Note: the PDK is modified. The flow below ran on IHP SG13G2 with a modified .lib file, in which the cells' delays, pin capacitances and power were randomly rescaled. The results are therefore not those of the original IHP SG13G2. The other PDK files (.lef, .gds, wire RC) are unchanged.

==> config.mk <==
export PLATFORM = ihp-sg13g2
export DESIGN_NAME = mac_acc18_stream
export DESIGN_NICKNAME = d
export VERILOG_FILES = /design/src/rtl/mac_acc18_stream.sv
export SDC_FILE = /design/constraint.sdc
export NUM_CORES = 1
export LEC_CHECK = 0
export ABC_CLOCK_PERIOD_IN_PS = 5600
export BUFFER_PORTS_ARGS = -buffer_cell sg13g2_buf_2
export CAP_MARGIN = 20
export CORE_MARGIN = 22
export CORE_UTILIZATION = 35
export DETAILED_ROUTE_END_ITERATION = 8
export HOLD_SLACK_MARGIN = 0.08
export LIB_FILES = /design/modified/sg13g2_stdcell_typ_1p20V_25C.lib
export SETUP_SLACK_MARGIN = 0.05
export SYNTH_ARGS = -nofsm -noshare
export SYNTH_HDL_FRONTEND = slang
export SYNTH_SLANG_ARGS = --single-unit
==> constraint.sdc <==
create_clock -name clk -period 5.6 [get_ports clk]
set_clock_uncertainty 0.2 [all_clocks]
set_input_delay 1.68 -clock clk [delete_from_list [all_inputs] [get_ports clk]]
set_output_delay 1.68 -clock clk [all_outputs]
set_load 0.005 [all_outputs]
==> src/rtl/mac_acc18_stream.sv <==
// Streaming signed Q4.4 dot-product accumulator: product stage, saturating 18-bit
// accumulator with a two-state vector FSM, and a valid/ready result register.
module mac_acc18_stream #(
    parameter int unsigned LEN_W = 8
) (
    input  logic                    clk,
    input  logic                    rst,
    input  logic signed [7:0]       a_in,
    input  logic signed [7:0]       b_in,
    input  logic                    in_valid,
    input  logic                    in_last,
    output logic                    in_ready,
    output logic signed [17:0]      acc_out,
    output logic                    out_sat,
    output logic [LEN_W-1:0]        out_len,
    output logic                    out_valid,
    input  logic                    out_ready
);

    localparam int unsigned PROD_W = 16;
    localparam int unsigned ACC_W  = 18;
    localparam int unsigned SUM_W  = 19;

    localparam logic signed [SUM_W-1:0] ACC_MAX = SUM_W'(131071);
    localparam logic signed [SUM_W-1:0] ACC_MIN = SUM_W'(-131072);

    typedef enum logic {
        IDLE  = 1'b0,
        ACCUM = 1'b1
    } state_t;

    state_t state, state_nx;

    logic signed [PROD_W-1:0] a_ext_c, b_ext_c, prod_c;
    logic signed [PROD_W-1:0] p_prod;
    logic                     p_valid, p_last;

    logic signed [ACC_W-1:0]  acc;
    logic                     sticky;
    logic [LEN_W-1:0]         count;

    logic                     stall_c, acc_en_c, complete_c, clamp_c;
    logic signed [SUM_W-1:0]  base_c, sum_c;
    logic signed [ACC_W-1:0]  clamped_c;
    logic [LEN_W-1:0]         cnt_inc_c;

    // A finished vector may only sit in P while the output register is still occupied.
    assign stall_c    = p_valid & p_last & out_valid & ~out_ready;
    assign in_ready   = ~stall_c;
    assign acc_en_c   = p_valid & ~stall_c;
    assign complete_c = acc_en_c & p_last;

    assign a_ext_c = PROD_W'(a_in);
    assign b_ext_c = PROD_W'(b_in);
    assign prod_c  = a_ext_c * b_ext_c;

    // Saturating sum; IDLE means no partial sum, so the beat starts a fresh vector.
    always_comb begin
        base_c    = '0;
        clamp_c   = 1'b0;
        clamped_c = '0;
        if (state == ACCUM) begin
            base_c = SUM_W'(acc);
        end
        sum_c = base_c + SUM_W'(p_prod);
        if (sum_c > ACC_MAX) begin
            clamp_c   = 1'b1;
            clamped_c = ACC_W'(ACC_MAX);
        end else if (sum_c < ACC_MIN) begin
            clamp_c   = 1'b1;
            clamped_c = ACC_W'(ACC_MIN);
        end else begin
            clamped_c = ACC_W'(sum_c);
        end
    end

    assign cnt_inc_c = (count == {LEN_W{1'b1}}) ? count : count + LEN_W'(1);

    always_comb begin
        state_nx = state;
        if (acc_en_c) begin
            state_nx = p_last ? IDLE : ACCUM;
        end
    end

    always_ff @(posedge clk) begin
        if (rst) begin
            state <= IDLE;
        end else begin
            state <= state_nx;
        end
    end

    // Datapath: product stage, accumulator, and result register.
    always_ff @(posedge clk) begin
        if (rst) begin
            p_valid   <= 1'b0;
            p_last    <= 1'b0;
            p_prod    <= '0;
            acc       <= '0;
            sticky    <= 1'b0;
            count     <= '0;
            out_valid <= 1'b0;
            acc_out   <= '0;
            out_sat   <= 1'b0;
            out_len   <= '0;
        end else begin
            if (!stall_c) begin
                p_valid <= in_valid;
                p_last  <= in_last;
                p_prod  <= prod_c;
            end

            if (acc_en_c) begin
                if (p_last) begin
                    acc    <= '0;
                    sticky <= 1'b0;
                    count  <= '0;
                end else begin
                    acc    <= clamped_c;
                    sticky <= sticky | clamp_c;
                    count  <= cnt_inc_c;
                end
            end

            // A completion overrides the handshake so back-to-back results leave no bubble.
            if (complete_c) begin
                out_valid <= 1'b1;
                acc_out   <= clamped_c;
                out_sat   <= sticky | clamp_c;
                out_len   <= cnt_inc_c;
            end else if (out_valid && out_ready) begin
                out_valid <= 1'b0;
            end
        end
    end

endmodule

==> ihp-sg13g2_excerpts/config.mk <==
# Excerpt of ihp-sg13g2/config.mk
# A value set with ?= is a default, which the design's own settings replace.
export DONT_USE_CELLS += \
sg13g2_lgcp_1 \
sg13g2_sighold \
sg13g2_slgcp_1 \
sg13g2_dfrbp_2
export IO_PLACER_V ?= Metal2
export IO_PLACER_H ?= Metal3
export MIN_ROUTING_LAYER    ?= Metal2
export MAX_ROUTING_LAYER    ?= Metal5
==> ihp-sg13g2_excerpts/tech.lef <==
# Excerpt of ihp-sg13g2/lef/sg13g2_tech.lef
LAYER Metal2
  TYPE ROUTING ;
  DIRECTION VERTICAL ;
  PITCH 0.48 ;
  WIDTH 0.20 ;
END Metal2
LAYER Metal3
  TYPE ROUTING ;
  DIRECTION HORIZONTAL ;
  PITCH 0.42 ;
  WIDTH 0.20 ;
END Metal3
LAYER Metal4
  TYPE ROUTING ;
  DIRECTION VERTICAL ;
  PITCH 0.48 ;
  WIDTH 0.20 ;
END Metal4
LAYER Metal5
  TYPE ROUTING ;
  DIRECTION HORIZONTAL ;
  PITCH 0.42 ;
  WIDTH 0.20 ;
END Metal5
# Excerpt of ihp-sg13g2/lef/sg13g2_stdcell.lef
SITE CoreSite
  CLASS CORE ;
  SIZE 0.48 BY 3.78 ;
END CoreSite
==> ihp-sg13g2_excerpts/setRC.tcl <==
# Excerpt of ihp-sg13g2/setRC.tcl
# Resistance in kohm and capacitance in pF, per um of wire. Final timing uses extracted values instead.
set_layer_rc -layer Metal2 -resistance 2.53519E-03 -capacitance 1.69121E-04
set_layer_rc -layer Metal3 -resistance 1.54329E-03 -capacitance 1.82832E-04
set_layer_rc -layer Metal4 -resistance 6.31424E-04 -capacitance 1.66454E-04
set_layer_rc -layer Metal5 -resistance 6.84051E-04 -capacitance 8.57431E-05
set_wire_rc -signal -resistance 2.07259E-03 -capacitance 1.73072E-04
set_wire_rc -clock -resistance 2.48603E-03 -capacitance 1.44812E-04
==> ihp-sg13g2_excerpts/modified/cells.lib <==
/* modified .lib: these are not the original PDK's values */
/* Excerpt of the modified library that the flow read. Cells: for some kinds of gate, the type with
   the most total area after synthesis (run 1). Some cells of the worst setup path after synthesis
   (run 1) are included. Some of that path's arcs have their delay table, with only the index points
   near the path's slews and loads. Where several tables fit an arc's edges, the slowest sets its
   delay; tables that set no delay on this path are left out. The other tables are samples, cut to
   their first index points. Other cells, attributes and tables are omitted. */
/* /design/modified/sg13g2_stdcell_typ_1p20V_25C.lib (modified) */
library (sg13g2_stdcell_typ_1p20V_25C) {
  delay_model : table_lookup;
  capacitive_load_unit (1,pf);
  leakage_power_unit : "1pW";
  time_unit : "1ns";
  voltage_unit : "1V";
  nom_voltage : 1.2;
  power_lut_template (POWER_7x7ds1) {
    variable_1 : input_transition_time;
    variable_2 : total_output_net_capacitance;
  }
  lu_table_template (TIMING_DELAY_7x7ds1) {
    variable_1 : input_net_transition;
    variable_2 : total_output_net_capacitance;
  }
  power_lut_template (passive_POWER_7x1ds1) {
    variable_1 : input_transition_time;
  }
  cell (sg13g2_a21oi_1) {
    area : 9.072;
    cell_leakage_power : 98.4502;
    pin (Y) {
      direction : "output";
      function : "!((A1*A2)+B1)";
    }
    pin (A1) {
      direction : "input";
      capacitance : 0.00295364;
    }
    pin (A2) {
      direction : "input";
      capacitance : 0.0029885;
    }
    pin (B1) {
      direction : "input";
      capacitance : 0.00282072;
    }
  }
  cell (sg13g2_a221oi_1) {
    area : 14.5152;
    pin (Y) {
      direction : "output";
      function : "!((A1*A2)+(B1*B2)+C1)";
      timing () {
        related_pin : "B2";
        timing_sense : negative_unate;
        timing_type : combinational;
        when : "(A1 * !A2 * B1 * !C1)";
        cell_rise (TIMING_DELAY_7x7ds1) {
          index_1 ("0.0186, 0.0966, 0.174");
          index_2 ("0.001, 0.0234");
          values ( \
            "0.202865, 0.580041", \
            "0.257545, 0.638045", \
            "0.297654, 0.688604" \
          );
        }
      }
    }
    pin (A1) {
      direction : "input";
      capacitance : 0.00290722;
    }
    pin (A2) {
      direction : "input";
      capacitance : 0.00294242;
    }
    pin (B1) {
      direction : "input";
      capacitance : 0.00286604;
    }
    pin (B2) {
      direction : "input";
      capacitance : 0.00296018;
    }
    pin (C1) {
      direction : "input";
      capacitance : 0.00279878;
    }
  }
  cell (sg13g2_and2_1) {
    area : 9.072;
    cell_leakage_power : 133.482;
    pin (X) {
      direction : "output";
      function : "(A*B)";
    }
    pin (A) {
      direction : "input";
      capacitance : 0.00226288;
    }
    pin (B) {
      direction : "input";
      capacitance : 0.00225715;
    }
  }
  cell (sg13g2_and4_1) {
    area : 14.5152;
    pin (X) {
      direction : "output";
      function : "(A*B*C*D)";
      timing () {
        related_pin : "B";
        timing_sense : positive_unate;
        timing_type : combinational;
        cell_rise (TIMING_DELAY_7x7ds1) {
          index_1 ("0.0186, 0.0966");
          index_2 ("0.001, 0.0234, 0.039");
          values ( \
            "0.13779, 0.227661, 0.276224", \
            "0.16961, 0.259789, 0.308862" \
          );
        }
      }
    }
    pin (A) {
      direction : "input";
      capacitance : 0.0021091;
    }
    pin (B) {
      direction : "input";
      capacitance : 0.00222125;
    }
    pin (C) {
      direction : "input";
      capacitance : 0.00221716;
    }
    pin (D) {
      direction : "input";
      capacitance : 0.00222424;
    }
  }
  cell (sg13g2_buf_1) {
    area : 7.2576;
    cell_leakage_power : 101.492;
    pin (X) {
      direction : "output";
      function : "A";
    }
    pin (A) {
      direction : "input";
      capacitance : 0.00190125;
    }
  }
  cell (sg13g2_buf_8) {
    area : 23.5872;
    pin (X) {
      direction : "output";
      function : "A";
      timing () {
        related_pin : "A";
        timing_sense : positive_unate;
        timing_type : combinational;
        cell_rise (TIMING_DELAY_7x7ds1) {
          index_1 ("0.0186, 0.0966");
          index_2 ("0.001, 0.1872");
          values ( \
            "0.0782186, 0.180195", \
            "0.13115, 0.234773" \
          );
        }
      }
    }
    pin (A) {
      direction : "input";
      capacitance : 0.00719526;
    }
  }
  cell (sg13g2_dfrbpq_1) {
    area : 48.9888;
    cell_leakage_power : 602.409;
    pin (Q) {
      direction : "output";
      function : "IQ";
      timing () {
        related_pin : "CLK";
        timing_sense : non_unate;
        timing_type : rising_edge;
        cell_rise (TIMING_DELAY_7x7ds1) {
          index_1 ("0.0186, 0.0966, 0.174");
          index_2 ("0.001, 0.0234, 0.039");
          values ( \
            "0.190701, 0.270298, 0.323144", \
            "0.236537, 0.316836, 0.369823", \
            "0.267853, 0.348005, 0.400979" \
          );
        }
      }
    }
    pin (CLK) {
      direction : "input";
      capacitance : 0.00279738;
      internal_power () {
        rise_power (passive_POWER_7x1ds1) {
          index_1 ("0.0186, 0.0966");
          values ( \
            "0.0152446, 0.0147115" \
          );
        }
      }
    }
    pin (D) {
      direction : "input";
      capacitance : 0.00143382;
    }
    pin (RESET_B) {
      direction : "input";
      capacitance : 0.00513753;
    }
    ff (IQ,IQN) {
      clear : "RESET_B'";
      clocked_on : "CLK";
      next_state : "D";
    }
  }
  cell (sg13g2_inv_1) {
    area : 5.4432;
    cell_leakage_power : 107.735;
    pin (Y) {
      direction : "output";
      function : "!(A)";
      timing () {
        related_pin : "A";
        timing_sense : negative_unate;
        timing_type : combinational;
        cell_rise (TIMING_DELAY_7x7ds1) {
          index_1 ("0.0186, 0.0966");
          index_2 ("0.001, 0.0234");
          values ( \
            "0.020976, 0.0865948", \
            "0.0406301, 0.129927" \
          );
        }
      }
    }
    pin (A) {
      direction : "input";
      capacitance : 0.0029248;
    }
  }
  cell (sg13g2_mux2_1) {
    area : 18.144;
    cell_leakage_power : 325.167;
    pin (X) {
      direction : "output";
      function : "(!S*A0)+(S*A1)";
      timing () {
        related_pin : "A0";
        timing_sense : positive_unate;
        timing_type : combinational;
        cell_rise (TIMING_DELAY_7x7ds1) {
          index_1 ("0.0186, 0.0966");
          index_2 ("0.001, 0.0234");
          values ( \
            "0.103424, 0.195873", \
            "0.149915, 0.242799" \
          );
        }
      }
    }
    pin (A0) {
      direction : "input";
      capacitance : 0.00219663;
    }
    pin (A1) {
      direction : "input";
      capacitance : 0.00227884;
    }
    pin (S) {
      direction : "input";
      capacitance : 0.00398974;
    }
  }
  cell (sg13g2_nand2_1) {
    area : 7.2576;
    cell_leakage_power : 95.8698;
    pin (Y) {
      direction : "output";
      function : "!(A*B)";
    }
    pin (A) {
      direction : "input";
      capacitance : 0.00282821;
    }
    pin (B) {
      direction : "input";
      capacitance : 0.00291856;
    }
  }
  cell (sg13g2_nand2_2) {
    area : 10.8864;
    pin (Y) {
      direction : "output";
      function : "!(A*B)";
      timing () {
        related_pin : "A";
        timing_sense : negative_unate;
        timing_type : combinational;
        cell_fall (TIMING_DELAY_7x7ds1) {
          index_1 ("0.174, 0.3294");
          index_2 ("0.001, 0.0468, 0.078");
          values ( \
            "0.112454, 0.382868, 0.515737", \
            "0.141984, 0.488096, 0.64342" \
          );
        }
      }
    }
    pin (A) {
      direction : "input";
      capacitance : 0.00547979;
    }
    pin (B) {
      direction : "input";
      capacitance : 0.00559887;
    }
  }
  cell (sg13g2_nor2_1) {
    area : 7.2576;
    cell_leakage_power : 83.7527;
    pin (Y) {
      direction : "output";
      function : "!(A+B)";
      timing () {
        related_pin : "A";
        timing_sense : negative_unate;
        timing_type : combinational;
        cell_rise (TIMING_DELAY_7x7ds1) {
          index_1 ("0.0186, 0.0966");
          index_2 ("0.001, 0.0234");
          values ( \
            "0.0515959, 0.212688", \
            "0.080701, 0.250969" \
          );
        }
      }
    }
    pin (A) {
      direction : "input";
      capacitance : 0.0026758;
    }
    pin (B) {
      direction : "input";
      capacitance : 0.00256877;
    }
  }
  cell (sg13g2_o21ai_1) {
    area : 9.072;
    cell_leakage_power : 140.57;
    pin (Y) {
      direction : "output";
      function : "!((A1+A2)*B1)";
      timing () {
        related_pin : "A1";
        timing_sense : negative_unate;
        timing_type : combinational;
        cell_rise (TIMING_DELAY_7x7ds1) {
          index_1 ("0.0966, 0.174");
          index_2 ("0.001, 0.0234");
          values ( \
            "0.136348, 0.366126", \
            "0.162854, 0.405784" \
          );
        }
      }
      internal_power () {
        related_pin : "B1";
        rise_power (POWER_7x7ds1) {
          index_1 ("0.0186, 0.0966, 0.174");
          index_2 ("0.001, 0.0234, 0.039");
          values ( \
            "0.00276182, 0.00359934, 0.00358691", \
            "0.00251171, 0.00321443, 0.00327798", \
            "0.00275352, 0.00297853, 0.0032009" \
          );
        }
      }
    }
    pin (A1) {
      direction : "input";
      capacitance : 0.00343898;
    }
    pin (A2) {
      direction : "input";
      capacitance : 0.00340741;
    }
    pin (B1) {
      direction : "input";
      capacitance : 0.00327382;
    }
  }
  cell (sg13g2_or2_1) {
    area : 9.072;
    cell_leakage_power : 117.193;
    pin (X) {
      direction : "output";
      function : "(A+B)";
    }
    pin (A) {
      direction : "input";
      capacitance : 0.00182687;
    }
    pin (B) {
      direction : "input";
      capacitance : 0.00169987;
    }
  }
  cell (sg13g2_or3_1) {
    area : 12.7008;
    pin (X) {
      direction : "output";
      function : "(A+B+C)";
      timing () {
        related_pin : "B";
        timing_sense : positive_unate;
        timing_type : combinational;
        cell_fall (TIMING_DELAY_7x7ds1) {
          index_1 ("0.0186, 0.0966");
          index_2 ("0.001, 0.0234");
          values ( \
            "0.234436, 0.371662", \
            "0.285978, 0.423694" \
          );
        }
      }
    }
    pin (A) {
      direction : "input";
      capacitance : 0.00191973;
    }
    pin (B) {
      direction : "input";
      capacitance : 0.00187045;
    }
    pin (C) {
      direction : "input";
      capacitance : 0.00177828;
    }
  }
  cell (sg13g2_tiehi) {
    area : 7.2576;
    cell_leakage_power : 94.6477;
    pin (L_HI) {
      direction : "output";
      function : "1";
    }
  }
  cell (sg13g2_xnor2_1) {
    area : 14.5152;
    cell_leakage_power : 225.93;
    pin (Y) {
      direction : "output";
      function : "!(A^B)";
      timing () {
        related_pin : "B";
        timing_sense : non_unate;
        timing_type : combinational;
        cell_rise (TIMING_DELAY_7x7ds1) {
          index_1 ("0.174, 0.3294, 0.6408");
          index_2 ("0.001, 0.0234");
          values ( \
            "0.124871, 0.335666", \
            "0.157059, 0.416067", \
            "0.200776, 0.539306" \
          );
        }
      }
      internal_power () {
        related_pin : "B";
        rise_power (POWER_7x7ds1) {
          index_1 ("0.0186, 0.0966, 0.174");
          index_2 ("0.001, 0.0234");
          values ( \
            "0.0128865, 0.012833", \
            "0.0123403, 0.0125957", \
            "0.0123493, 0.0126183" \
          );
        }
      }
    }
    pin (A) {
      direction : "input";
      capacitance : 0.00455365;
    }
    pin (B) {
      direction : "input";
      capacitance : 0.00412153;
    }
  }
}
# results with the modified .lib
; ---- Use of the excerpt's cells after synthesis (run 1)
[synth_cell_usage]
columns = cell_type, n, area_um2
row1 = dfrbpq_1, 74, 3625.2
row2 = xnor2_1, 96, 1393.5
row3 = o21ai_1, 140, 1270.1
row4 = nand2_1, 153, 1110.4
row5 = a21oi_1, 87, 789.3
row6 = nor2_1, 103, 747.5
row7 = and2_1, 45, 408.2
row8 = buf_1, 56, 406.4
row9 = buf_8, 16, 377.4
row10 = inv_1, 35, 190.5
row11 = mux2_1, 10, 181.4
row12 = a221oi_1, 12, 174.2
row13 = or2_1, 16, 145.2
row14 = nand2_2, 13, 141.5
row15 = or3_1, 6, 76.2
row16 = and4_1, 1, 14.5
row17 = tiehi, 1, 7.3
row18 = other types (20), 256, 3114.5
row19 = total, 1120, 14173.3

; ---- Slew, load and delay along the worst setup path after synthesis (run 1)
; No wires, ideal clock.
[synth_path_start]
kind = input to register
input_arrival_ns = 1.6800
[synth_arcs]
columns = cell_type, arc, edges, in_slew_ns, fanout, load_pF, cell_delay_ns, out_arrival_ns
row1 = buf_8, A->X, rise->rise, 0.0000, 7, 0.0257, 0.0791, 1.7591
row2 = nand2_2, B->Y, rise->fall, 0.0356, 2, 0.0055, 0.0906, 1.8497
row3 = a21o_1, A2->X, fall->fall, 0.0606, 1, 0.0028, 0.2319, 2.0816
row4 = a22oi_1, B1->Y, fall->rise, 0.0518, 2, 0.0084, 0.2160, 2.2976
row5 = xnor2_1, B->Y, rise->fall, 0.2129, 5, 0.0186, 0.2543, 2.5518
row6 = a21o_2, A2->X, fall->fall, 0.2054, 2, 0.0061, 0.3752, 2.9271
row7 = a221oi_1, B2->Y, fall->rise, 0.0718, 1, 0.0041, 0.2933, 3.2204
row8 = xnor2_1, B->Y, rise->rise, 0.2329, 3, 0.0128, 0.2578, 3.4781
row9 = nand2_2, A->Y, rise->fall, 0.2198, 3, 0.0086, 0.1697, 3.6478
row10 = nand3_1, C->Y, fall->rise, 0.1291, 1, 0.0022, 0.1374, 3.7852
row11 = and4_1, B->X, rise->rise, 0.0944, 1, 0.0073, 0.1941, 3.9794
row12 = buf_8, A->X, rise->rise, 0.0608, 4, 0.0138, 0.1139, 4.0933
row13 = o21ai_1, A1->Y, rise->fall, 0.0315, 4, 0.0136, 0.1504, 4.2437
row14 = o21ai_1, A1->Y, fall->rise, 0.1419, 1, 0.0028, 0.1710, 4.4148
row15 = a21o_2, A1->X, rise->rise, 0.1085, 3, 0.0108, 0.2741, 4.6888
row16 = a21oi_2, A1->Y, rise->fall, 0.0796, 1, 0.0018, 0.1129, 4.8017
row17 = or3_1, B->X, fall->fall, 0.0952, 1, 0.0058, 0.3143, 5.1160
row18 = a21oi_2, A1->Y, fall->rise, 0.0815, 1, 0.0014, 0.1207, 5.2367
[synth_path_end]
t_arrival_ns = 5.2367
required_ns = 5.2338
setup_slack_ns = -0.0028

# results with the modified .lib
==> results of run 1 <==
[metrics by stage]
step	TNS [ns]	instance area, µm²	cells	setup slack [ns]	hold WS [ns]
2_1_floorplan	0	14700	1193	0.05792	0.1675
3_3_place_gp	-0.4970	15480	1358	-0.1937	0.1684
3_5_place_dp	-0.8261	15480	1358	-0.2399	0.1691
4_1_cts	0	16260	1381	0.1652	0.1850
5_1_grt	-0.06738	16600	1408	-0.03007	0.2299
6_report	0	16600	1408	0.2681	0.1847
[cell families after synthesis]
family	count (synthesis)
simple gates	449
compound gates	304
buf+inv	143
xor+xnor	139
flops	74
mux	10
other cells	1
[repair_timing]
action                                  4_1_cts  5_1_grt
endpoints found under the setup margin        0        4
setup buffers                                 0       27
gates resized for setup                       0       31
[power by group through the flow]
| stage | Clock [µW] | Combinational (µW) | Sequential, µW |
|---|---|---|---|
| 5_1_grt | 877 | 1100 | 1120 |
| 6_report | 842 | 1010 | 1110 |
| 2_1_floorplan | 0 | 812 | 1100 |
| 4_1_cts | 853 | 970 | 1120 |
| 3_3_place_gp | 0 | 950 | 1130 |
| 3_5_place_dp | 0 | 968 | 1130 |
[layout make-up]
class	instances	area share, %
clock buffers	17	4.513
clock inverters	6	0.1967
inverters	36	1.213
multi-input cells	902	54.66
flip-flops and latches	74	21.83
tie cells	74	3.235
repair buffers	299	14.35
[cells in the mapped netlist (2+ instances only)]
cell type / number
nor4_1: 3
a21o_1: 13
nor3_1: 24
nand2b_2: 2
nor2_1: 103
o21ai_1: 140
buf_2: 17
xnor2_1: 96
or2_1: 16
xor2_1: 43
a21oi_1: 87
buf_4: 14
nand2_2: 13
and3_1: 7
nand2b_1: 30
buf_16: 4
nand2_1: 153
nand3b_1: 6
buf_8: 16
dfrbpq_1: 74
nand4_1: 7
a22oi_1: 22
a21oi_2: 28
nand3_1: 17
or3_1: 6
inv_1: 35
a221oi_1: 12
buf_1: 56
nor2b_1: 14
mux2_1: 10
and2_1: 45
a21o_2: 2
[layer usage]
layer / global-route usage [%] / part of all wire (%) / up-vias
Metal1: - / - / 4253
Metal2: 14.78 / 55 / 3328
Metal5: 0 / 0 / -
Metal4: 0 / 2.4 / 0
Metal3: 9.044 / 42 / 133
[cell usage in the layout, fill, tap and decap left out, drive strengths merged, types with 16 or more instances in the layout]
cell type,count
dfrbpq,74
inv,42
a22oi,22
and2,45
xor2,43
a21oi,115
tiehi,74
xnor2,96
o21ai,140
nand2,166
nand2b,32
buf,316
or2,16
nand3,17
nor2,104
nor3,25
[worst max path at each step]
stage                       start                      end  slack (ns)  cells past startpoint
after global placement    b_in[1]  p_prod[14]$_SDFFE_PP0N_       -0.19                     18
final                     a_in[1]  p_prod[14]$_SDFFE_PP0N_        0.27                     19
after detailed placement  a_in[2]  p_prod[14]$_SDFFE_PP0N_       -0.24                     18
after global routing      a_in[3]  p_prod[15]$_SDFFE_PP0N_       -0.03                     20
after CTS                 a_in[2]  p_prod[14]$_SDFFE_PP0N_        0.17                     18
after floorplan           b_in[1]  p_prod[15]$_SDFFE_PP0N_        0.06                     18
[flip-flops by register name, indices dropped and copies added (netlist names)]
| register | cells |
|---|---|
| out_sat | 1 |
| p_prod | 16 |
| sticky | 1 |
| p_valid | 1 |
| count | 8 |
| p_last | 1 |
| state | 1 |
| out_len | 8 |
| acc | 18 |
| out_valid | 1 |
| acc_out | 18 |
[worst register-to-register path, stage by stage (launching register included)]
cell and delay (ns):
dfrbpq_1 0.26, or2_1 0.24, a21oi_2 0.18, o21ai_1 0.19, a221oi_1 0.44, nand3b_1 0.32
a21oi_2 0.20, nand3b_1 0.23, nand3_1 0.25, a21oi_2 0.27, a21oi_2 0.21, or2_1 0.41
inv_4 0.05, nand4_1 0.29, buf_1 0.35, buf_1 0.31, a21oi_2 0.22, o21ai_1 0.15
and2_1 0.10
==> run summary, run 1 <==
Worst EP required: 5.63 ns
post-DR vias/cell: 5.479
multi-input logic area: 0.009076 mm²
Warnings, synthesis: 1
Final Util: 41.21%
mux share of post-synthesis cell area: 1.280%
status: finished with violations
CTS clk-pin slew, worst paths: 0.04 ns
largest stage delay on the critical path: 0.37 ns
routed wl Metal4: 632 µm
Internal: 2365 µW
VDD IR-drop max: 0.01971 V
DRT Metal2 WL: 14840 µm
CP Data Arrival Time: 5.37 ns
cell taking the most area after synthesis: dfrbpq_1
PortBufs: 49
initial core utilization: 35.18%
xor-xnor portion of the synthesized cell area: 14.24%
Clock Power Share: 28.4%
die area: 0.06014 mm²
fraction of layout cells with a size suffix above 1: 11.29%
CP delay by family, top: compound AO/OA/AOI/OAI gates
switch share: 20.11%
Fin. Hold Viols: 0
first-pass GRT wire length: 43110 µm
simple-gate share of the synthesized area: 26.42%
Reg power frac: 37.6%
Max-Cap Viols: 0
clk root buf: buf_8
total power: 2963 µW
CP Capture Type: flop
row count: 53
CTS tree: built
Remaining Overflow, GRT: 0
CTS H-tree lvls: 4
register bit total from synthesis: 74
CP Launch Type: primary input
later-pin clock latency in the skew report: 0.40 ns
synth top area cells: dfrbpq_1, xnor2_1, o21ai_1, nand2_1, a21oi_1
antenna diode count: 0
largest net degree at the start of global routing: 17
CP dominant cell by count: nand2_1
Yosys cell types: 37
worst reg2reg endpoint: acc_out[8]$_SDFFE_PP0P_
f_max: 0.1876 GHz
Final Slew Violations: 0
Num CTS Buffers: 17
Final setup viols: 0
DRT Wirelength: 26890 µm
Iteration-0 DRC Markers: 325
r2r setup slk: 0.60 ns
layout net count: 1425
Critical-path top delay cell: a21o_1
pins over their fanout limit: 1
cell area after synthesis: 0.01417 mm²
DRC errors left: 0
synthesized area per cell: 12.66 µm²
worst-path maximum fanout: 6
Worst slew margin: 79.72%
initial antenna violation count: 0
FF/Latch Area: 0.003625 mm²
Worst-Margin Slew: 0.5086 ns
Syn-to-layout area delta: 17.14%
predominant post-synthesis flop cell: dfrbpq_1
Buf/Inv on CP: 3
ANT nets after route: 0
die height: 245.2 µm
CTS Buffer Depth: 2
CTS Hold Buffers Added: 0
HP Class: reg -> reg
Seq/Total Area, Yosys: 25.58%
core region area: 0.04029 mm²
# fillers: 2582
Routed Metal3 length: 11420 µm
Gate power share: 34.0%
dpl hpwl: 22270 µm
worst r2r path cells: 18
routed vias: 7714
clock sink count: 74
failing checks: max-fanout violations
sw power: 595.9 µW
worst reg2reg path startpoint: p_prod[1]$_SDFFE_PP0N_
Cell Chain, Critical Path: buf_2 > buf_1 > nand2_2 > buf_1 > nand2_1 > a22oi_1 > a21o_1 > a21oi_2 > or3_1 > nand2_1 > xnor2_1 > nand3_1 > and4_1 > o21ai_1 > nand2_1 > a21o_2 > a21oi_1 > o21ai_1 > a21oi_2
hold path endpoint: p_prod[8]$_SDFFE_PP0N_
hold_sp: p_prod[8]$_SDFFE_PP0N_
vias in the first global route: 7470
Power Dens Cells: 178.5 mW/mm²
leakage: 2.412 µW
number of well taps: 0
die width: 245.2 µm
wire per inst: 19.10 µm
Crit Path Class: in -> reg
compound-gate portion of the synthesized area: 21.68%
largest family of logic cells by synthesized area: simple AND/OR/NAND/NOR gates
Mapped Cells: 1120
crit path time final: 5.332 ns
GP Congestion: 0.4943
Tcrit/Tclk final: 95.21%
share of the synthesized area in the top cell type: 25.58%
hold depth: 2
Tot GR Track Use: 5.800%
Ports: 50
drt first pass iters: 5
Power figures use the tool's default switching activity.
==> run 2, diff against run 1 <==
--- a/config.mk
+++ b/config.mk
@@ -13,7 +13,7 @@
 export DETAILED_ROUTE_END_ITERATION = 8
 export HOLD_SLACK_MARGIN = 0.08
 export LIB_FILES = /design/modified/sg13g2_stdcell_typ_1p20V_25C.lib
-export SETUP_SLACK_MARGIN = 0.05
+export SETUP_SLACK_MARGIN = 0.5
 export SYNTH_ARGS = -nofsm -noshare
 export SYNTH_HDL_FRONTEND = slang
 export SYNTH_SLANG_ARGS = --single-unit
# results with the modified .lib
==> run 2 against run 1 <==
Net effect:
- the run still ends with max-fanout violations unresolved
- final area grew 6.7%
- hold slack lost 0.0060 ns
- utilization grew 2.8 points
- count of clock-buffer cells in the layout is the same
- wire length grew 5.6%
- sequential power is essentially flat
- combinational power grew 18%
- non-clock buffer count grew 80
- total power grew 6.3%
- largest power group is now combinational cells
==> run summary, run 2 (synthesis gave the netlist of run 1 again) <==
core region area: 0.04029 mm² (unchanged)
Placed Instances: 1380 (was 1358)
HP Class: reg -> reg (unchanged)
CTS tree: built (unchanged)
leakage: 2.312 µW (was 2.412 µW)
Syn-to-layout area delta: 24.99% (was 17.14%)
CP Launch Point: a_in[6] (was a_in[1])
wire per inst: 19.08 µm (was 19.10 µm)
Iteration-0 DRC Markers: 450 (was 325)
Worst slew margin: 83.32% (was 79.72%)
Power Dens Cells: 177.8 mW/mm² (was 178.5 mW/mm²)
clock sink count: 74 (unchanged)
ANT nets after route: 0 (unchanged)
final cell count without fillers: 1488 (was 1408)
Metal2 usage: 15.67% (was 14.78%)
clk root buf: buf_8 (unchanged)
die width: 245.2 µm (unchanged)
number of well taps: 0 (unchanged)
layout net count: 1505 (was 1425)
VDD IR-drop max: 0.003708 V (was 0.01971 V)
Placement Setup Slack: -0.2509 ns (was -0.2399 ns)
Final Util: 43.97% (was 41.21%)
CP Data Arrival Time: 5.53 ns (was 5.37 ns)
Remaining Overflow, GRT: 0 (unchanged)
dpl hpwl: 22160 µm (was 22270 µm)
Tcrit/Tclk final: 98.10% (was 95.21%)
Num CTS Buffers: 17 (unchanged)
Crit Path Class: in -> reg (unchanged)
pins over their fanout limit: 1 (unchanged)
failing checks: max-fanout violations (unchanged)
drt first pass iters: 4 (was 5)
CP Launch Type: primary input (unchanged)
worst r2r path cells: 18 (unchanged)
antenna diode count: 0 (unchanged)
Tot GR Track Use: 6.083% (was 5.800%)
worst reg2reg endpoint: acc_out[2]$_SDFFE_PP0P_ (was acc_out[8]$_SDFFE_PP0P_)
Worst-Margin Slew: 0.4183 ns (was 0.5086 ns)
CTS clk-pin slew, worst paths: 0.04 ns (about the same)
grt Metal3 use: 9.273% (was 9.044%)
RSZ-0062 raised after global routing: true
post-DR vias/cell: 5.424 (was 5.479)
commonest non-fill, non-tap cell in the layout: buf_1 (unchanged)
Ports: 50 (unchanged)
setup ws final: 0.1066 ns (was 0.2681 ns)
vias in the first global route: 7881 (was 7470)
f_max: 0.1820 GHz (was 0.1876 GHz)
CTS H-tree lvls: 4 (unchanged)
DRC errors left: 0 (unchanged)
Internal: 2493 µW (was 2365 µW)
Cell Area, Placed: 0.01564 mm² (was 0.01548 mm²)
most frequent cells in the layout: buf_1, o21ai_1, nand2_1, nor2_1, xnor2_1 (was buf_1, nand2_1, o21ai_1, nor2_1, xnor2_1)
largest net degree at the start of global routing: 17 (unchanged)
Top Registers: acc x18, acc_out x18, p_prod x16 (unchanged)
die area: 0.06014 mm² (unchanged)
Reg power frac: 35.4% (was 37.6%)
PortBufs: 49 (unchanged)
Clock Power Share: 26.7% (was 28.4%)
initial antenna violation count: 0 (unchanged)
grt peak-use layer: Metal2 (unchanged)
fraction of layout cells with a size suffix above 1: 13.64% (was 11.29%)
Final Slew Violations: 0 (unchanged)
DRT Wirelength: 28390 µm (was 26890 µm)
r2r setup slk: 1.01 ns (was 0.60 ns)
design area: 0.01772 mm² (was 0.01660 mm²)
GP Congestion: 0.4894 (was 0.4943)
Worst setup endpoint: p_prod[8]$_SDFFE_PP0N_ (was p_prod[14]$_SDFFE_PP0N_)
crit path time final: 5.493 ns (was 5.332 ns)
Worst EP required: 5.63 ns (about the same)
routed vias: 8071 (was 7714)
CTS Buffer Depth: 2 (unchanged)
switch share: 20.78% (was 20.11%)
Gate power share: 37.9% (was 34.0%)
Final setup viols: 0 (unchanged)
CTS Hold Buffers Added: 0 (unchanged)
sw power: 654.4 µW (was 595.9 µW)
first-pass GRT wire length: 45600 µm (was 43110 µm)
row count: 53 (unchanged)
later-pin clock latency in the skew report: 0.40 ns (about the same)
die height: 245.2 µm (unchanged)
worst reg2reg path startpoint: p_prod[1]$_SDFFE_PP0N_ (unchanged)
status: finished with violations (unchanged)
Max-Cap Viols: 0 (unchanged)
Metal4 Use GR: 0.1005% (was 0%)
worst-path maximum fanout: 8 (was 6)
CP Capture Type: flop (unchanged)
total power: 3150 µW (was 2963 µW)
initial core utilization: 35.18% (unchanged)
Fin. Hold Viols: 0 (unchanged)
## run 2: changes by cell type in the layout (fill, tap and decap cells not counted), moves of 5 or more
cell     before  now
buf_16       16   21
nand2_1     146  138
a21oi_2      32   38
buf_1       218  276
buf_8         4   18
nand2_2      20   28
a21oi_1      83   77
## run 2: worst min-delay path by stage
stage	startpoint	end	depth (start not counted)
after floorplan	acc[14]$_SDFFE_PP0P_	acc[14]$_SDFFE_PP0P_	2
after global placement	p_prod[8]$_SDFFE_PP0N_	p_prod[8]$_SDFFE_PP0N_	2
after detailed placement	p_prod[8]$_SDFFE_PP0N_	p_prod[8]$_SDFFE_PP0N_	2
after CTS	p_prod[8]$_SDFFE_PP0N_	p_prod[8]$_SDFFE_PP0N_	2
after global routing	p_prod[8]$_SDFFE_PP0N_	p_prod[8]$_SDFFE_PP0N_	2
final	p_prod[8]$_SDFFE_PP0N_	p_prod[8]$_SDFFE_PP0N_	2
## run 2: power groups by stage
stage / clock (µW) / sequential [µW] / combinational [µW]
6_report: 841 / 1110 / 1190
5_1_grt: 876 / 1120 / 1290
4_1_cts: 849 / 1120 / 1100
3_5_place_dp: 0 / 1130 / 978
3_3_place_gp: 0 / 1130 / 962
2_1_floorplan: 0 / 1100 / 812
## run 2: cell type report
type	count	area [µm²]
fill	2533	22580
timing repair buffer	379	3404
sequential	74	3625
multi-input combinational	902	9166
clock buffer	17	749.3
clock inverter	6	32.66
tie	74	537.1
inverter	36	201.4
## run 2: repair_timing
| item | in CTS | in global routing |
|---|---|---|
| endpoints found under the setup margin | 5 | 33 |
| gates resized for setup | 63 | 46 |
| setup buffers | 59 | 26 |
| pin swaps | 73 | 65 |
## run 2: worst max-delay path, stage by stage
cell and delay (ns):
buf_2 0.19, buf_8 0.18, nand2_1 0.10, xnor2_1 0.20
xnor2_1 0.26, xnor2_1 0.23, xor2_1 0.21, xnor2_1 0.19
buf_1 0.17, xnor2_1 0.18, nand2_2 0.20, buf_1 0.16
buf_1 0.11, buf_1 0.11, buf_1 0.12, buf_1 0.11
buf_1 0.09, buf_1 0.09, buf_1 0.09, buf_2 0.11
buf_1 0.11, buf_1 0.13, a21oi_2 0.17, xnor2_1 0.16
nor2_1 0.06, nor3_1 0.11
## run 2: metal layers
metal   part of all wire (%)  routed length, µm
Metal5                     0                  0
Metal4                   4.3               1231
Metal3                    41              11690
Metal2                    54              15470
## run 2: per-stage QoR
step | setup TNS [ns] | hold WS, ns
detailed placement | -0.7728 | 0.1671
finish | 0 | 0.1787
global placement | -0.2611 | 0.1687
global route | -0.1628 | 0.2196
floorplan | 0 | 0.1675
CTS | 0 | 0.1825
==> run 3, diff against run 2 <==
--- a/config.mk
+++ b/config.mk
@@ -5,7 +5,7 @@
 export SDC_FILE = /design/constraint.sdc
 export NUM_CORES = 1
 export LEC_CHECK = 0
-export ABC_CLOCK_PERIOD_IN_PS = 5600
+export ABC_CLOCK_PERIOD_IN_PS = 5550
 export BUFFER_PORTS_ARGS = -buffer_cell sg13g2_buf_2
 export CAP_MARGIN = 20
 export CORE_MARGIN = 22
==> constraint.sdc (replaced) <==
create_clock -name clk -period 5.55 [get_ports clk]
set_clock_uncertainty 0.2 [all_clocks]
set_input_delay 1.665 -clock clk [delete_from_list [all_inputs] [get_ports clk]]
set_output_delay 1.665 -clock clk [all_outputs]
set_load 0.005 [all_outputs]
# results with the modified .lib
==> run 3 against run 2 <==
Net effect:
- the run still ends with max-fanout violations unresolved
- sequential share of layout area barely moved
- final area rose by 0.19%
- count of clock-buffer cells in the layout did not move
- hold slack improved by 0.043 ns
- total power fell by 0.42%
- cell count rose by 0.40%
- sequential power barely moved
- utilization rose by 0.086 points
- via count rose by 1.2%
- worst setup slack improved by 0.041 ns
- critical path depth rose by 1
- first-iteration DRC count rose by 4.9%
- critical endpoint unchanged
- largest power group unchanged
==> run summary, run 3 (synthesis gave the netlist of run 1 again) <==
status: finished with violations (unchanged)
failing checks: max-fanout violations (unchanged)
Gate power share: 36.9% (was 37.9%)
clock sink count: 74 (unchanged)
Remaining Overflow, GRT: 0 (unchanged)
largest net degree at the start of global routing: 17 (unchanged)
clk root buf: buf_8 (unchanged)
DRT Wirelength: 28690 µm (was 28390 µm)
most frequent cells in the layout: buf_1, nand2_1, o21ai_1, nor2_1, xnor2_1 (was buf_1, o21ai_1, nand2_1, nor2_1, xnor2_1)
design area: 0.01775 mm² (was 0.01772 mm²)
Final Slew Violations: 0 (unchanged)
Worst slew margin: 81.75% (was 83.32%)
number of well taps: 0 (unchanged)
leakage: 2.294 µW (was 2.312 µW)
die width: 245.2 µm (unchanged)
PortBufs: 49 (unchanged)
ANT nets after route: 0 (unchanged)
initial core utilization: 35.18% (unchanged)
Clock Power Share: 27.2% (was 26.7%)
r2r setup slk: 0.92 ns (was 1.01 ns)
f_max: 0.1851 GHz
die height: 245.2 µm (unchanged)
Ports: 50 (unchanged)
final cell count without fillers: 1494 (was 1488)
Tcrit/Tclk final: 97.34%
Final setup viols: 0 (unchanged)
Internal: 2488 µW (was 2493 µW)
CP Capture Type: flop (unchanged)
multi-input logic area: 0.009125 mm² (was 0.009166 mm²)
VDD IR-drop max: 0.01311 V (was 0.003708 V)
switch share: 20.61% (was 20.78%)
CTS H-tree lvls: 4 (unchanged)
post-DR vias/cell: 5.467 (was 5.424)
dpl hpwl: 22270 µm (was 22160 µm)
Tot GR Track Use: 6.204% (was 6.083%)
fraction of layout cells with a size suffix above 1: 12.25% (was 13.64%)
CP Launch Type: primary input (unchanged)
Fin. Hold Viols: 0 (unchanged)
routed vias: 8168 (was 8071)
later-pin clock latency in the skew report: 0.41 ns (was 0.40 ns)
row count: 53 (unchanged)
Power Dens Cells: 176.7 mW/mm² (was 177.8 mW/mm²)
core region area: 0.04029 mm² (unchanged)
Num CTS Buffers: 17 (unchanged)
Top Registers: acc x18, acc_out x18, p_prod x16 (unchanged)
sw power: 646.5 µW (was 654.4 µW)
vias in the first global route: 7859 (was 7881)
commonest non-fill, non-tap cell in the layout: buf_1 (unchanged)
worst-path maximum fanout: 6 (was 8)
DRC errors left: 0 (unchanged)
pins over their fanout limit: 1 (unchanged)
Reg power frac: 35.9% (was 35.4%)
CP Data Arrival Time: 5.45 ns (was 5.53 ns)
Setup TNS: 0 ns (unchanged)
CTS clk-pin slew, worst paths: 0.04 ns (about the same)
RSZ-0062 raised after global routing: true (unchanged)
die area: 0.06014 mm² (unchanged)
FF/Latch Area: 0.003625 mm² (unchanged)
# fillers: 2569 (was 2533)
Iteration-0 DRC Markers: 472 (was 450)
CTS Buffer Depth: 2 (unchanged)
HP Class: reg -> reg (unchanged)
GP Congestion: 0.4902 (was 0.4894)
antenna diode count: 0 (unchanged)
Cell Area, Placed: 0.01571 mm² (was 0.01564 mm²)
wire per inst: 19.20 µm (was 19.08 µm)
drt first pass iters: 4 (unchanged)
Placed Instances: 1390 (was 1380)
first-pass GRT wire length: 45950 µm (was 45600 µm)
layout net count: 1511 (was 1505)
CTS tree: built (unchanged)
initial antenna violation count: 0 (unchanged)
Syn-to-layout area delta: 25.23% (was 24.99%)
Max-Cap Viols: 0 (unchanged)
Crit Path Class: in -> reg (unchanged)
Worst EP required: 5.60 ns (was 5.63 ns)
Worst-Margin Slew: 0.4577 ns (was 0.4183 ns)
crit path time final: 5.402 ns
==> run 3: changes by cell type in the layout (fill, tap and decap cells not counted), moves of 2 or more <==
cell,previous run,this run
a21oi_1,77,79
a21oi_2,38,36
buf_1,276,291
buf_16,21,24
buf_2,74,68
buf_4,7,4
buf_8,18,15
nand2_1,138,142
nand2_2,28,24
nor2_1,98,101
nor2_2,6,3
==> run 3: path summary, 6_finish.rpt <==
path | from | endpoint | depth (start not counted)
min reg2reg | p_prod[8]$_SDFFE_PP0N_ | p_prod[8]$_SDFFE_PP0N_ | 2
min | p_prod[8]$_SDFFE_PP0N_ | p_prod[8]$_SDFFE_PP0N_ | 2
max reg2reg | p_prod[1]$_SDFFE_PP0N_ | acc_out[6]$_SDFFE_PP0P_ | 18
max | b_in[7] | p_prod[8]$_SDFFE_PP0N_ | 27
==> run 3: critical path, cell delays in order <==
cell      delay [ns]
buf_4           0.12
buf_8           0.12
buf_2           0.12
or3_1           0.19
a21oi_2         0.12
a221oi_1        0.26
xnor2_1         0.34
xnor2_1         0.27
nand2_2         0.16
a21oi_2         0.22
buf_2           0.17
buf_1           0.10
buf_1           0.10
buf_1           0.11
buf_1           0.11
buf_1           0.11
buf_1           0.10
buf_1           0.09
buf_1           0.10
buf_1           0.11
buf_2           0.12
buf_2           0.11
buf_2           0.10
xor2_1          0.14
xnor2_1         0.17
nor2_2          0.07
nor3_2          0.08
==> run 3: power by group through the flow <==
stage | Combinational, µW | Clock, µW | Sequential [µW]
floorplan | 820 | 0 | 1110
global placement | 981 | 0 | 1140
detailed placement | 1000 | 0 | 1140
CTS | 1100 | 863 | 1120
global route | 1260 | 891 | 1130
finish | 1160 | 853 | 1120
==> run 3: what timing repair did <==
action | CTS | global route
setup buffers | 56 | 25
hold buffers | 0 | 0
gates resized for setup | 56 | 38
hold endpoints to repair | 0 | 0
endpoints found under the setup margin | 5 | 30
pin swaps | 62 | 46
==> run 3: cell type report <==
cell class / instances / area share, %
multi-input cells: 902 / 51.41
flip-flops and latches: 74 / 20.42
repair buffers: 385 / 19.61
clock buffers: 17 / 4.222
tie cells: 74 / 3.026
inverters: 36 / 1.135
clock inverters: 6 / 0.1840
==> run 3: metrics by stage <==
| stage | power, µW | utilization [%] | worst slack, ns | hold WS, ns |
|---|---|---|---|---|
| after floorplan | 1934 | - | 0.04111 | 0.1675 |
| after global placement | 2117 | 38.99 | -0.1593 | 0.1719 |
| after detailed placement | 2138 | 38.99 | -0.2635 | 0.1660 |
| after CTS | 3089 | 42.92 | 0.3013 | 0.1817 |
| after global routing | 3286 | 44.05 | -0.05578 | 0.2522 |
| final | 3137 | 44.05 | 0.1476 | 0.2212 |
==> run 3: routing by layer <==
layer / global-route usage (%) / routed length [µm] / vias to the layer above
Metal5: 0 / 0 / -
Metal4: 0.1077 / 858 / 0
Metal3: 9.161 / 11820 / 197
Metal2: 16.36 / 16010 / 3539
Metal1: - / - / 4432
